## src/rtl/stream_pkg.sv

```systemverilog
// Shared types and default widths for the byte-stream source, sink and mux blocks.
package stream_pkg;

    localparam int STREAM_DATA_W = 8;
    localparam int STREAM_LEN_W  = 8;

    typedef enum logic [1:0] {
        IDLE = 2'd0,
        SEND = 2'd1,
        GAP  = 2'd2
    } state_t;

endpackage

```

## src/rtl/beat_counter.sv

```systemverilog
// Loadable beat counter that tracks position within a packet of captured length.
// last_next flags that the beat about to be presented (after load or increment) is the final one.
module beat_counter
    import stream_pkg::*;
#(
    parameter int LEN_W = STREAM_LEN_W
) (
    input  logic             clk,
    input  logic             rst,
    input  logic             load,
    input  logic             inc,
    input  logic [LEN_W-1:0] len,
    output logic             last_next
);

    logic [LEN_W-1:0] count;
    logic [LEN_W-1:0] len_q;

    // count holds the 1-based index of the beat currently being presented
    always_ff @(posedge clk) begin
        if (rst) begin
            count <= '0;
            len_q <= '0;
        end else if (load) begin
            count <= LEN_W'(1);
            len_q <= len;
        end else if (inc) begin
            count <= count + LEN_W'(1);
        end
    end

    always_comb begin
        last_next = 1'b0;
        if (load) begin
            last_next = (len == LEN_W'(1));
        end else begin
            last_next = ((count + LEN_W'(1)) == len_q);
        end
    end

endmodule

```

## src/rtl/stream_source.sv

```systemverilog
// Packet generator: on start emits pkt_len beats of seed, seed+1, ... with valid/ready handshake,
// then idles GAP_CYCLES cycles before accepting another start. All outputs registered.
module stream_source
    import stream_pkg::*;
#(
    parameter int DATA_W     = STREAM_DATA_W,
    parameter int LEN_W      = STREAM_LEN_W,
    parameter int GAP_CYCLES = 2
) (
    input  logic              clk,
    input  logic              rst,
    input  logic              start,
    input  logic [LEN_W-1:0]  pkt_len,
    input  logic [DATA_W-1:0] seed,
    output logic              valid_out,
    output logic              last_out,
    output logic [DATA_W-1:0] data_out,
    input  logic              ready_in,
    output logic              busy,
    output logic              done,
    output logic [15:0]       pkt_count
);

    localparam int GAP_W = (GAP_CYCLES > 1) ? $clog2(GAP_CYCLES) : 1;

    state_t           state;
    logic [GAP_W-1:0] gap_cnt;
    logic             accept;
    logic             xfer;
    logic             last_next;

    assign accept = (state == IDLE) && start && (pkt_len != '0);
    assign xfer   = (state == SEND) && valid_out && ready_in;

    beat_counter #(
        .LEN_W(LEN_W)
    ) u_beats (
        .clk       (clk),
        .rst       (rst),
        .load      (accept),
        .inc       (xfer && !last_out),
        .len       (pkt_len),
        .last_next (last_next)
    );

    always_ff @(posedge clk) begin
        if (rst) begin
            state     <= IDLE;
            valid_out <= 1'b0;
            last_out  <= 1'b0;
            data_out  <= '0;
            busy      <= 1'b0;
            done      <= 1'b0;
            pkt_count <= '0;
            gap_cnt   <= '0;
        end else begin
            done <= 1'b0;
            case (state)
                IDLE: begin
                    if (accept) begin
                        state     <= SEND;
                        data_out  <= seed;
                        valid_out <= 1'b1;
                        last_out  <= last_next;
                        busy      <= 1'b1;
                    end
                end
                SEND: begin
                    // Without a transfer every output holds, so a stalled beat stays stable
                    if (xfer) begin
                        if (last_out) begin
                            valid_out <= 1'b0;
                            last_out  <= 1'b0;
                            done      <= 1'b1;
                            pkt_count <= pkt_count + 16'd1;
                            gap_cnt   <= '0;
                            if (GAP_CYCLES > 0) begin
                                state <= GAP;
                            end else begin
                                state <= IDLE;
                                busy  <= 1'b0;
                            end
                        end else begin
                            data_out <= data_out + DATA_W'(1);
                            last_out <= last_next;
                        end
                    end
                end
                GAP: begin
                    if (gap_cnt == GAP_W'(GAP_CYCLES - 1)) begin
                        state <= IDLE;
                        busy  <= 1'b0;
                    end else begin
                        gap_cnt <= gap_cnt + GAP_W'(1);
                    end
                end
                default: state <= IDLE;
            endcase
        end
    end

endmodule
```

## config.mk

```make
export PLATFORM = ihp-sg13g2
export DESIGN_NAME = stream_source
export DESIGN_NICKNAME = d
export VERILOG_FILES = /design/src/rtl/stream_pkg.sv /design/src/rtl/beat_counter.sv /design/src/rtl/stream_source.sv
export SDC_FILE = /design/constraint.sdc
export NUM_CORES = 1
export LEC_CHECK = 0
export ABC_AREA = 1
export CAP_MARGIN = 20
export CORE_UTILIZATION = 39
export CTS_CLUSTER_SIZE = 6
export DETAILED_ROUTE_END_ITERATION = 8
export DONT_BUFFER_PORTS = 1
export PLACE_DENSITY = 0.58
export SLEW_MARGIN = 30
export SYNTH_ARGS = -nofsm -noshare
export SYNTH_HDL_FRONTEND = slang
export SYNTH_SLANG_ARGS = --single-unit
```

## constraint.sdc

```tcl
create_clock -name clk -period 1.3 [get_ports clk]
set_input_delay 0.13 -clock clk [delete_from_list [all_inputs] [get_ports clk]]
set_output_delay 0.13 -clock clk [all_outputs]
set_load 0.005 [all_outputs]
```

## ihp-sg13g2_excerpts/config.mk

```make
# Some lines of ihp-sg13g2/config.mk
# A value set with ?= is a default, which the design's own settings replace.
export DONT_USE_CELLS += \
sg13g2_lgcp_1 \
sg13g2_sighold \
sg13g2_slgcp_1 \
sg13g2_dfrbp_2
export IO_PLACER_V ?= Metal2
export IO_PLACER_H ?= Metal3
export CORE_MARGIN ?= 17.5
export PLACE_DENSITY ?= 0.65
export MIN_ROUTING_LAYER    ?= Metal2
export MAX_ROUTING_LAYER    ?= Metal5
```

## ihp-sg13g2_excerpts/tech.lef

```lef
# Some lines of ihp-sg13g2/lef/sg13g2_tech.lef
LAYER Metal2
  TYPE ROUTING ;
  DIRECTION VERTICAL ;
  PITCH 0.48 ;
  WIDTH 0.20 ;
END Metal2
LAYER Metal3
  TYPE ROUTING ;
  DIRECTION HORIZONTAL ;
  PITCH 0.42 ;
  WIDTH 0.20 ;
END Metal3
LAYER Metal4
  TYPE ROUTING ;
  DIRECTION VERTICAL ;
  PITCH 0.48 ;
  WIDTH 0.20 ;
END Metal4
LAYER Metal5
  TYPE ROUTING ;
  DIRECTION HORIZONTAL ;
  PITCH 0.42 ;
  WIDTH 0.20 ;
END Metal5
# Some lines of ihp-sg13g2/lef/sg13g2_stdcell.lef
SITE CoreSite
  CLASS CORE ;
  SIZE 0.48 BY 3.78 ;
END CoreSite
```

## ihp-sg13g2_excerpts/setRC.tcl

```tcl
# Some lines of ihp-sg13g2/setRC.tcl
# kohm/um and pF/um, for estimates until the routed wires are extracted.
set_layer_rc -layer Metal2 -resistance 2.53519E-03 -capacitance 1.69121E-04
set_layer_rc -layer Metal3 -resistance 1.54329E-03 -capacitance 1.82832E-04
set_layer_rc -layer Metal4 -resistance 6.31424E-04 -capacitance 1.66454E-04
set_layer_rc -layer Metal5 -resistance 6.84051E-04 -capacitance 8.57431E-05
set_wire_rc -signal -resistance 2.07259E-03 -capacitance 1.73072E-04
set_wire_rc -clock -resistance 2.48603E-03 -capacitance 1.44812E-04
```

## ihp-sg13g2_excerpts/cells.lib

```liberty
/* Parts of the Liberty data used for synthesis and timing (excerpt, values as in the source).
   Cells: for some kinds of gate, the type with the most instances after synthesis (run 1). It also
   covers part of the worst setup path after layout (run 1). Delay tables are given for some arcs of
   that path. Other cells, attributes and tables are omitted. */
/* ihp-sg13g2/lib/sg13g2_stdcell_typ_1p20V_25C.lib */
library (sg13g2_stdcell_typ_1p20V_25C) {
  delay_model : table_lookup;
  capacitive_load_unit (1,pf);
  leakage_power_unit : "1pW";
  time_unit : "1ns";
  voltage_unit : "1V";
  input_threshold_pct_fall : 50;
  input_threshold_pct_rise : 50;
  nom_temperature : 25;
  nom_voltage : 1.2;
  output_threshold_pct_fall : 50;
  output_threshold_pct_rise : 50;
  slew_lower_threshold_pct_fall : 20;
  slew_lower_threshold_pct_rise : 20;
  slew_upper_threshold_pct_fall : 80;
  slew_upper_threshold_pct_rise : 80;
  operating_conditions (sg13g2_stdcell_typ_1p20V_25C) {
    process : 1;
    temperature : 25;
    voltage : 1.2;
  }
  lu_table_template (TIMING_DELAY_7x7ds1) {
    variable_1 : input_net_transition;
    variable_2 : total_output_net_capacitance;
  }
  cell (sg13g2_buf_2) {
    area : 9.072;
    pin (X) {
      direction : "output";
      function : "A";
      timing () {
        related_pin : "A";
        timing_sense : positive_unate;
        timing_type : combinational;
        cell_rise (TIMING_DELAY_7x7ds1) {
          index_1 ("0.0186, 0.0966, 0.174, 0.3294, 0.6408, 1.263, 2.5074");
          index_2 ("0.001, 0.0468, 0.078, 0.1296, 0.216, 0.36, 0.6");
          values ( \
            "0.0560683, 0.126202, 0.169967, 0.241918, 0.362315, 0.562233, 0.895548", \
            "0.0935084, 0.164723, 0.20844, 0.280341, 0.400506, 0.601202, 0.934418", \
            "0.117733, 0.190429, 0.234213, 0.306203, 0.42641, 0.626761, 0.960431", \
            "0.152792, 0.229717, 0.272788, 0.344359, 0.46425, 0.664215, 0.997503", \
            "0.200937, 0.287749, 0.330368, 0.401223, 0.520785, 0.719891, 1.05289", \
            "0.26609, 0.368462, 0.411913, 0.48229, 0.601108, 0.800279, 1.13212", \
            "0.354724, 0.48041, 0.528316, 0.600564, 0.719995, 0.917843, 1.24889" \
          );
        }
      }
    }
    pin (A) {
      direction : "input";
      capacitance : 0.00261926;
    }
  }
  cell (sg13g2_dfrbpq_1) {
    area : 48.9888;
    cell_leakage_power : 510.516;
    pin (Q) {
      direction : "output";
      function : "IQ";
    }
    pin (CLK) {
      direction : "input";
      capacitance : 0.00276968;
    }
    pin (D) {
      direction : "input";
      capacitance : 0.00141962;
    }
    pin (RESET_B) {
      direction : "input";
      capacitance : 0.00508666;
    }
    ff (IQ,IQN) {
      clear : "RESET_B'";
      clocked_on : "CLK";
      next_state : "D";
    }
  }
  cell (sg13g2_inv_1) {
    area : 5.4432;
    cell_leakage_power : 63.0032;
    pin (Y) {
      direction : "output";
      function : "!(A)";
    }
    pin (A) {
      direction : "input";
      capacitance : 0.00286745;
    }
  }
  cell (sg13g2_nand2_1) {
    area : 7.2576;
    cell_leakage_power : 81.2456;
    pin (Y) {
      direction : "output";
      function : "!(A*B)";
    }
    pin (A) {
      direction : "input";
      capacitance : 0.00288593;
    }
    pin (B) {
      direction : "input";
      capacitance : 0.00297812;
    }
  }
  cell (sg13g2_nor2_1) {
    area : 7.2576;
    cell_leakage_power : 82.9235;
    pin (Y) {
      direction : "output";
      function : "!(A+B)";
    }
    pin (A) {
      direction : "input";
      capacitance : 0.00304068;
    }
    pin (B) {
      direction : "input";
      capacitance : 0.00291906;
    }
  }
  cell (sg13g2_nor3_2) {
    area : 16.3296;
    pin (Y) {
      direction : "output";
      function : "!(A+B+C)";
      timing () {
        related_pin : "B";
        timing_sense : negative_unate;
        timing_type : combinational;
        cell_rise (TIMING_DELAY_7x7ds1) {
          index_1 ("0.0186, 0.0966, 0.174, 0.3294, 0.6408, 1.263, 2.5074");
          index_2 ("0.001, 0.0468, 0.078, 0.1296, 0.216, 0.36, 0.6");
          values ( \
            "0.0646975, 0.269395, 0.406645, 0.633352, 1.01275, 1.64505, 2.69874", \
            "0.0892436, 0.298488, 0.43628, 0.663492, 1.04352, 1.67575, 2.72967", \
            "0.103805, 0.324675, 0.46273, 0.689967, 1.07028, 1.70316, 2.75697", \
            "0.121817, 0.374676, 0.516109, 0.744561, 1.12484, 1.75806, 2.81241", \
            "0.144463, 0.459076, 0.61494, 0.853322, 1.23753, 1.87139, 2.92623", \
            "0.178861, 0.584793, 0.771326, 1.04058, 1.44919, 2.09473, 3.1501", \
            "0.233236, 0.762208, 1.00207, 1.33103, 1.8054, 2.50736, 3.5984" \
          );
        }
      }
    }
    pin (A) {
      direction : "input";
      capacitance : 0.00575969;
    }
    pin (B) {
      direction : "input";
      capacitance : 0.0057518;
    }
    pin (C) {
      direction : "input";
      capacitance : 0.00557185;
    }
  }
}
```

Cells and area after synthesis (run 1), for the excerpt's cell types
- cells by type (cell type ; number ; total area (um2)):
    dfrbpq_1 ; 47 ; 2302.5
    nand2_1 ; 41 ; 297.6
    inv_1 ; 38 ; 206.8
    nor2_1 ; 34 ; 246.8
    nor3_2 ; 3 ; 49.0
    types not in the excerpt (17) ; 129 ; 1242.9
    total ; 292 ; 4345.5

Slew, load and delay along the final worst setup path (run 1)
With extracted wires. A load is pins plus wire; the timer also models wire resistance, so a delay can differ from the table's value at that load.
- path type: register -> register
- clock arrival at the launching flip-flop: 0.2295 ns
- arc by arc (cell type ; pins ; edge in and out ; input wire delay (ns) ; input transition (ns) ; fanout ; output load (pF) ; arc delay (ns) ; arrival at the output (ns)):
    dfrbpq_1 ; CLK to Q ; rise to rise ; 0.0000 ; 0.0478 ; 2 ; 0.0096 ; 0.1953 ; 0.4248
    nand2_2 ; B to Y ; rise to fall ; 0.0001 ; 0.0484 ; 2 ; 0.0100 ; 0.0631 ; 0.4880
    nor3_2 ; B to Y ; fall to rise ; 0.0001 ; 0.0426 ; 2 ; 0.0088 ; 0.1071 ; 0.5952
    nand3_1 ; B to Y ; rise to fall ; 0.0000 ; 0.0918 ; 2 ; 0.0116 ; 0.1454 ; 0.7406
    nor3_2 ; B to Y ; fall to rise ; 0.0002 ; 0.1197 ; 2 ; 0.0092 ; 0.1314 ; 0.8723
    nand2_2 ; A to Y ; rise to fall ; 0.0001 ; 0.0995 ; 2 ; 0.0098 ; 0.0726 ; 0.9449
    nor2b_2 ; A to Y ; fall to rise ; 0.0001 ; 0.0530 ; 2 ; 0.0104 ; 0.0690 ; 1.0139
    nand2_2 ; A to Y ; rise to fall ; 0.0001 ; 0.0636 ; 3 ; 0.0154 ; 0.0752 ; 1.0892
    nor2_2 ; A to Y ; fall to rise ; 0.0001 ; 0.0624 ; 2 ; 0.0102 ; 0.0815 ; 1.1708
    buf_2 ; A to X ; rise to rise ; 0.0001 ; 0.0632 ; 2 ; 0.0129 ; 0.0958 ; 1.2667
    nor2_2 ; B to Y ; rise to fall ; 0.0000 ; 0.0382 ; 1 ; 0.0077 ; 0.0344 ; 1.3012
    nor3_2 ; A to Y ; fall to rise ; 0.0001 ; 0.0402 ; 1 ; 0.0056 ; 0.0973 ; 1.3986
- arrival time: 1.3986 ns
- data required time: 1.4010 ns
- slack: 0.0024 ns

==> results of run 1 <==
[flip-flops by register name, summed over array words and instances (netlist names)]
signal	count
gap_cnt	1
data_out	8
busy	1
u_beats.len_q	8
last_out	1
done	1
u_beats.count	8
state	2
valid_out	1
pkt_count	16
[stage by stage]
| step | power (mW) | utilization | setup slack (ns) | hold slack (ns) | TNS, ns |
|---|---|---|---|---|---|
| floorplan | 2.18 | - | -0.00324 | 0.233 | -0.00324 |
| global placement | 2.22 | 0.458 | -0.0357 | 0.198 | -0.0916 |
| detailed placement | 2.22 | 0.458 | -0.0571 | 0.204 | -0.224 |
| CTS | 2.80 | 0.483 | -0.0107 | -0.0494 | -0.0107 |
| global route | 2.90 | 0.497 | -0.119 | -0.0718 | -0.647 |
| finish | 2.79 | 0.497 | 0.00237 | -0.0477 | 0 |
[routing by layer]
metal   GRT usage  part of all wire
Metal5          0                 0
Metal4          0             0.017
Metal3      0.104              0.48
Metal2      0.134              0.50
[final timing paths]
| check | startpoint | endpoint | slack [ns] |
|---|---|---|---|
| setup / recovery | valid_out | pkt_count[12] | 0.002 |
| hold reg to reg | u_beats.count[3] | u_beats.count[3] | 0.31 |
| hold / removal | rst | data_out[3] | -0.05 |
| setup reg to reg | valid_out | pkt_count[12] | 0.002 |
[power by group through the flow]
| stage | sequential, mW | clock [mW] | combinational (mW) |
|---|---|---|---|
| 2_1_floorplan | 2.06 | 0 | 0.119 |
| 3_3_place_gp | 2.07 | 0 | 0.155 |
| 3_5_place_dp | 2.07 | 0 | 0.156 |
| 4_1_cts | 2.04 | 0.598 | 0.162 |
| 5_1_grt | 2.04 | 0.657 | 0.202 |
| 6_report | 2.04 | 0.569 | 0.175 |
[synth_stat cells]
library cell  instances
nor2b_2               1
buf_1                 8
xor2_1                2
o21ai_1              20
nor3_2                3
nand4_1               2
nand2_2               3
nand3_1              14
nor3_1               20
dfrbpq_1             47
nand2b_1              6
or3_1                 1
and2_1                4
a21oi_1              30
nand2_1              41
inv_1                38
xnor2_1               7
nor2_1               34
a221oi_1              4
nor2b_1               5
tiehi                 1
nor2_2                1
[area by class of cell]
cell class	count	share of cell area
repair buffers	56	0.0955
tie cells	47	0.0639
clock inverters	1	0.00102
multi-input cells	198	0.343
flip-flops and latches	47	0.433
clock buffers	9	0.0245
inverters	38	0.0398
[timing repair]
action | in CTS | in global routing
pin swaps | 0 | 11
hold buffers | 7 | 2
endpoints found under the hold margin | 30 | 25
setup buffers | 1 | 8
endpoints found under the setup margin | 4 | 13
resized for setup | 2 | 24
[worst max-delay path, delay by kind of cell, from the launching register on]
kind | cells | cell delay, ns
DFF | 1 | 0.20
and+or+nand+nor | 10 | 0.88
buffers and inverters | 1 | 0.10
[cell families after synthesis]
family          count (synthesis)
simple gates                  135
compound gates                 54
flops                          47
buf+inv                        46
xor+xnor                        9
other cells                     1
==> results.md, run 1 <==
* Core area at 10700 sq um
* Final Hold Viols at 23
* Total CTS buffers at 9
* Site Rows at 27
* Die area at 19800 sq um
* IO buf count at 0
* Critical Path Start Type: register
* Slew HR at 0.917
* Highest-count cells in the layout ignoring fill and taps: tiehi, dfrbpq_1, buf_1
* Synth top area cells: dfrbpq_1, nand2_1, a21oi_1
* Final net count at 417
* Final setup violation count at 0
* Peak supply drop at 5530 uV
* Post-synthesis xor/xnor area fraction at 0.0301
* Outcome: complete, but fails checks
* Ports at 48
* Simple-gate share of the synthesized area at 0.260
* Share of cells above drive strength 1 at 0.111
* Mapped Area at 4350 sq um
* Cell taking the most area after synthesis: dfrbpq_1
* Mux share of post-synthesis cell area at 0
* Total iterations of the first detailed-routing run at 4
* Layout area overhead at 22.8%
* Die Wd at 141 microns
* Tcrit/Tclk final at 0.998
* RD Place Congestion at 0.502
* Post-DR vias/cell at 5.23
* Detail Route Antenna Nets at 0
* Critical Path Sink Type: register
* Root Driver: buf_4
* Logic pwr share at 0.063
* Most common cell after layout, fill and taps aside: tiehi
* Pin count of the biggest net entering global routing at 33
* WL final at 8160 microns
* Initial DRC count at 98
* Chip height at 141 microns
* # diodes at 0
* Post-synth cell types at 22
* Pwr dens at 522 nW/um^2
* Mapped Cells at 292
* Final instance area at 5340 sq um
* Failing checks: negative hold slack
* Area after DPL at 4920 sq um
* Overflow after GRT at 0
* Metal3 WL at 3940 microns
* Crit path DAT at 1.40 ns
* Reg clk slew, reported paths at 0.05 ns
* Clk Latency, worst-skew pair at 0.23 ns
* Main combinational cell family by area after synthesis: simple AND/OR/NAND/NOR gates
* Synthesis Warnings at 1
* Sequential share of power at 0.733
* Slowest cell on the critical path: dfrbpq_1
* Required time worst endpoint at 1.40 ns
* # fillers at 684
* Critical-path cell list: nand2_2, nor3_2, nand3_1, nor3_2, nand2_2, nor2b_2, nand2_2, nor2_2, buf_2, nor2_2, nor3_2
* Antenna violations before repair at 0
* Area occupied by multi-input gates at 1830 sq um
* Kind of critical path: register to register
* Setup Skew at 0.00766 ns
* Crit path max fanout at 3
* Sw frac at 0.159
* Max-fanout violation count at 0
* Post-synth top area share at 0.530
* Max-slew violations at 0
* FF+latch count, synth at 47
* CTS H-tree lvls at 3
* Vias in the first global route at 2118
* Max cap viols at 0
* Cell Count Post-Placement at 370
* HP Class: primary input to register
* Register area share after synthesis at 0.530
* CTS tree: built
* Post-synthesis compound-gate area fraction at 0.118
* Post-route insts no fill at 396
* Leak at 347 nW
* Tap cells at 0
* Metal2 WL at 4080 microns
* Clock Tree Buf Depth at 2
* Minimum clock period at 1.30 ns
* FMAX at 771 MHz
* Residual DRC count at 0
* WL/cell at 20.6 microns
* Total clock sinks at 47
* First-pass GRT wire length at 12800 microns
* Detail Route Metal4 WL at 139 microns
* DP Wirelength at 6300 microns
* CP max stage delay at 0.20 ns
* Worst Tran Pin Value at 0.208 ns
* Internal power at 2.34 mW
* Initial Util at 0.405
* Minimum hold slack at -0.0477 ns
* Clock share of power at 0.204
* Hold Crit Depth at 1
* RSZ-0062 raised after global routing: yes
* Reg area at 2310 sq um
* Gr usage total at 0.0588
* Register-to-Register Path Depth at 11
* Avg Cell Area, Syn at 14.9 sq um
* Via count at 2070
* P_sw at 442 uW
Note: power is estimated with default switching activity, not from simulation.
==> run 2: changes to the inputs <==
Settings changed: CELL_PAD_IN_SITES_DETAIL_PLACEMENT set to 1, CELL_PAD_IN_SITES_GLOBAL_PLACEMENT set to 2, CORE_UTILIZATION 39 to 35, PLACE_DENSITY 0.58 to 0.77.
==> results.md, run 2 (synthesis gave the netlist of run 1 again) <==
* Critical-path cell list: inv_2, nand2_2, nor3_2, nand3_1, nor3_2, nand2_2, nor2b_2, nand2_2, nor3_2, buf_2, o21ai_1, nor2b_1 (was nand2_2, nor3_2, nand3_1, nor3_2, nand2_2, nor2b_2, nand2_2, nor2_2, buf_2, nor2_2, nor3_2)
* CP max stage delay at 0.19 ns (was 0.20 ns)
* IO buf count at 0 (unchanged)
* DP Worst Slack at -0.104 ns (was -0.0571 ns)
* Max-slew violations at 0 (unchanged)
* Vias in the first global route at 2289 (was 2118)
* Post-route insts no fill at 406 (was 396)
* Final Util at 0.443 (was 0.497)
* Root Driver: buf_4 (unchanged)
* Layout area overhead at 23.9% (was 22.8%)
* Area after DPL at 4980 sq um (was 4920 sq um)
* Antenna violations before repair at 0 (unchanged)
* Chip height at 146 microns (was 141 microns)
* Post-DR vias/cell at 5.23 (about the same)
* Slowest cell on the critical path: dfrbpq_2 (was dfrbpq_1)
* Number of flip-flops in the largest register at 16 (unchanged)
* Setup Skew at 0.00645 ns (was 0.00766 ns)
* Cell Count Post-Placement at 378 (was 370)
* Final net count at 427 (was 417)
* Max cap viols at 0 (unchanged)
* First-pass GRT wire length at 14500 microns (was 12800 microns)
* Reg clk slew, reported paths at 0.05 ns (about the same)
* Total clock sinks at 47 (unchanged)
* Tcrit/Tclk final at 1.05 (was 0.998)
* Highest-count cells in the layout ignoring fill and taps: tiehi, buf_1, dfrbpq_1 (was tiehi, dfrbpq_1, buf_1)
* Slew HR at 0.781 (was 0.917)
* Most common cell after layout, fill and taps aside: tiehi (unchanged)
* Worst Tran Pin Value at 0.550 ns (was 0.208 ns)
* Clk Latency, worst-skew pair at 0.23 ns (about the same)
* Clock Tree Buf Depth at 2 (unchanged)
* Total Power at 2.81 mW (was 2.79 mW)
* Total CTS buffers at 9 (unchanged)
* Detail Route Antenna Nets at 0 (unchanged)
* Setup ws final at -0.0653 ns (was 0.00237 ns)
* Ports at 48 (unchanged)
* Pwr dens at 522 nW/um^2 (about the same)
* CTS tree: built (unchanged)
* Core area at 12200 sq um (was 10700 sq um)
* Kind of critical path: register to register (unchanged)
* Die Wd at 146 microns (was 141 microns)
* Largest Register: pkt_count (unchanged)
* Die area at 21400 sq um (was 19800 sq um)
* RD Place Congestion at 0.498 (was 0.502)
* FMAX at 732 MHz (was 771 MHz)
* Pin count of the biggest net entering global routing at 33 (unchanged)
* Peak supply drop at 4180 uV (was 5530 uV)
* HP Class: primary input to register (unchanged)
* Residual DRC count at 0 (unchanged)
* WL/cell at 23.1 microns (was 20.6 microns)
* Failing checks: max-fanout violations, negative setup slack (was negative hold slack)
* CP Buf/Inv Count at 2 (was 1)
* DP Wirelength at 7160 microns (was 6300 microns)
* Minimum hold slack at 0.0255 ns (was -0.0477 ns)
* WL final at 9390 microns (was 8160 microns)
* Minimum clock period at 1.37 ns (was 1.30 ns)
* Total Neg Setup Slack at -0.129 ns (was 0 ns)
* Critical Path Sink Type: register (unchanged)
* Outcome: complete, but fails checks (unchanged)
* Gr usage total at 0.0611 (was 0.0588)
* Site Rows at 29 (was 27)
* RSZ-0062 raised after global routing: yes (unchanged)
* Total iterations of the first detailed-routing run at 4 (unchanged)
* Crit path max-delay family: simple AND/OR/NAND/NOR gates (unchanged)
* Crit path max fanout at 4 (was 3)
* Final Hold Viols at 0 (was 23)
* Critical Path Start Type: register (unchanged)
* Leak at 401 nW (was 347 nW)
* # diodes at 0 (unchanged)
* Overflow after GRT at 0 (unchanged)
* Max-fanout violation count at 1 (was 0)
* Via count at 2125 (was 2070)
* Crit path DAT at 1.48 ns (was 1.40 ns)
* Tap cells at 0 (unchanged)
* CTS H-tree lvls at 3 (unchanged)
* Initial Util at 0.358 (was 0.405)
* Final setup violation count at 5 (was 0)
* Initial DRC count at 62 (was 98)
* Required time worst endpoint at 1.41 ns (was 1.40 ns)
* Share of cells above drive strength 1 at 0.108 (was 0.111)
* Final instance area at 5390 sq um (was 5340 sq um)
==> run 2: worst paths after layout <==
check,startpoint,endpoint,slack [ns],cells after the start
max reg2reg,state[1],pkt_count[14],-0.07,12
min reg2reg,u_beats.len_q[1],u_beats.len_q[1],0.31,2
min,seed[1],data_out[1],0.03,2
max,state[1],pkt_count[14],-0.07,12
==> run 2: final cells by class <==
class	count	area [sq um]
Fill cell	903	6770
Sequential cell	47	2310
Multi-Input combinational cell	198	1820
Timing Repair Buffer	66	573
Tie cell	47	341
Inverter	38	210
Clock buffer	9	131
Clock inverter	1	5.44
==> run 2: routing by layer <==
| layer | GRT usage | up-vias | routed length, microns |
|---|---|---|---|
| Metal1 | - | 1169 | - |
| Metal3 | 0.0967 | 16 | 4130 |
| Metal5 | 0 | - | 0 |
| Metal2 | 0.155 | 940 | 5210 |
| Metal4 | 0 | 0 | 55 |
==> run 2: power breakdown <==
part           switching (mW)  internal [mW]
logic                   0.119         0.0705
clock network           0.323          0.257
registers              0.0261           2.02
total                   0.468           2.34
==> run 2: timing repair <==
action | CTS | global route
hold endpoints to repair | 31 | 25
cloned | 0 | 0
gates resized for setup | 6 | 16
pin swaps | 3 | 9
endpoints found under the setup margin | 9 | 24
hold buffers | 7 | 2
setup buffers | 5 | 6
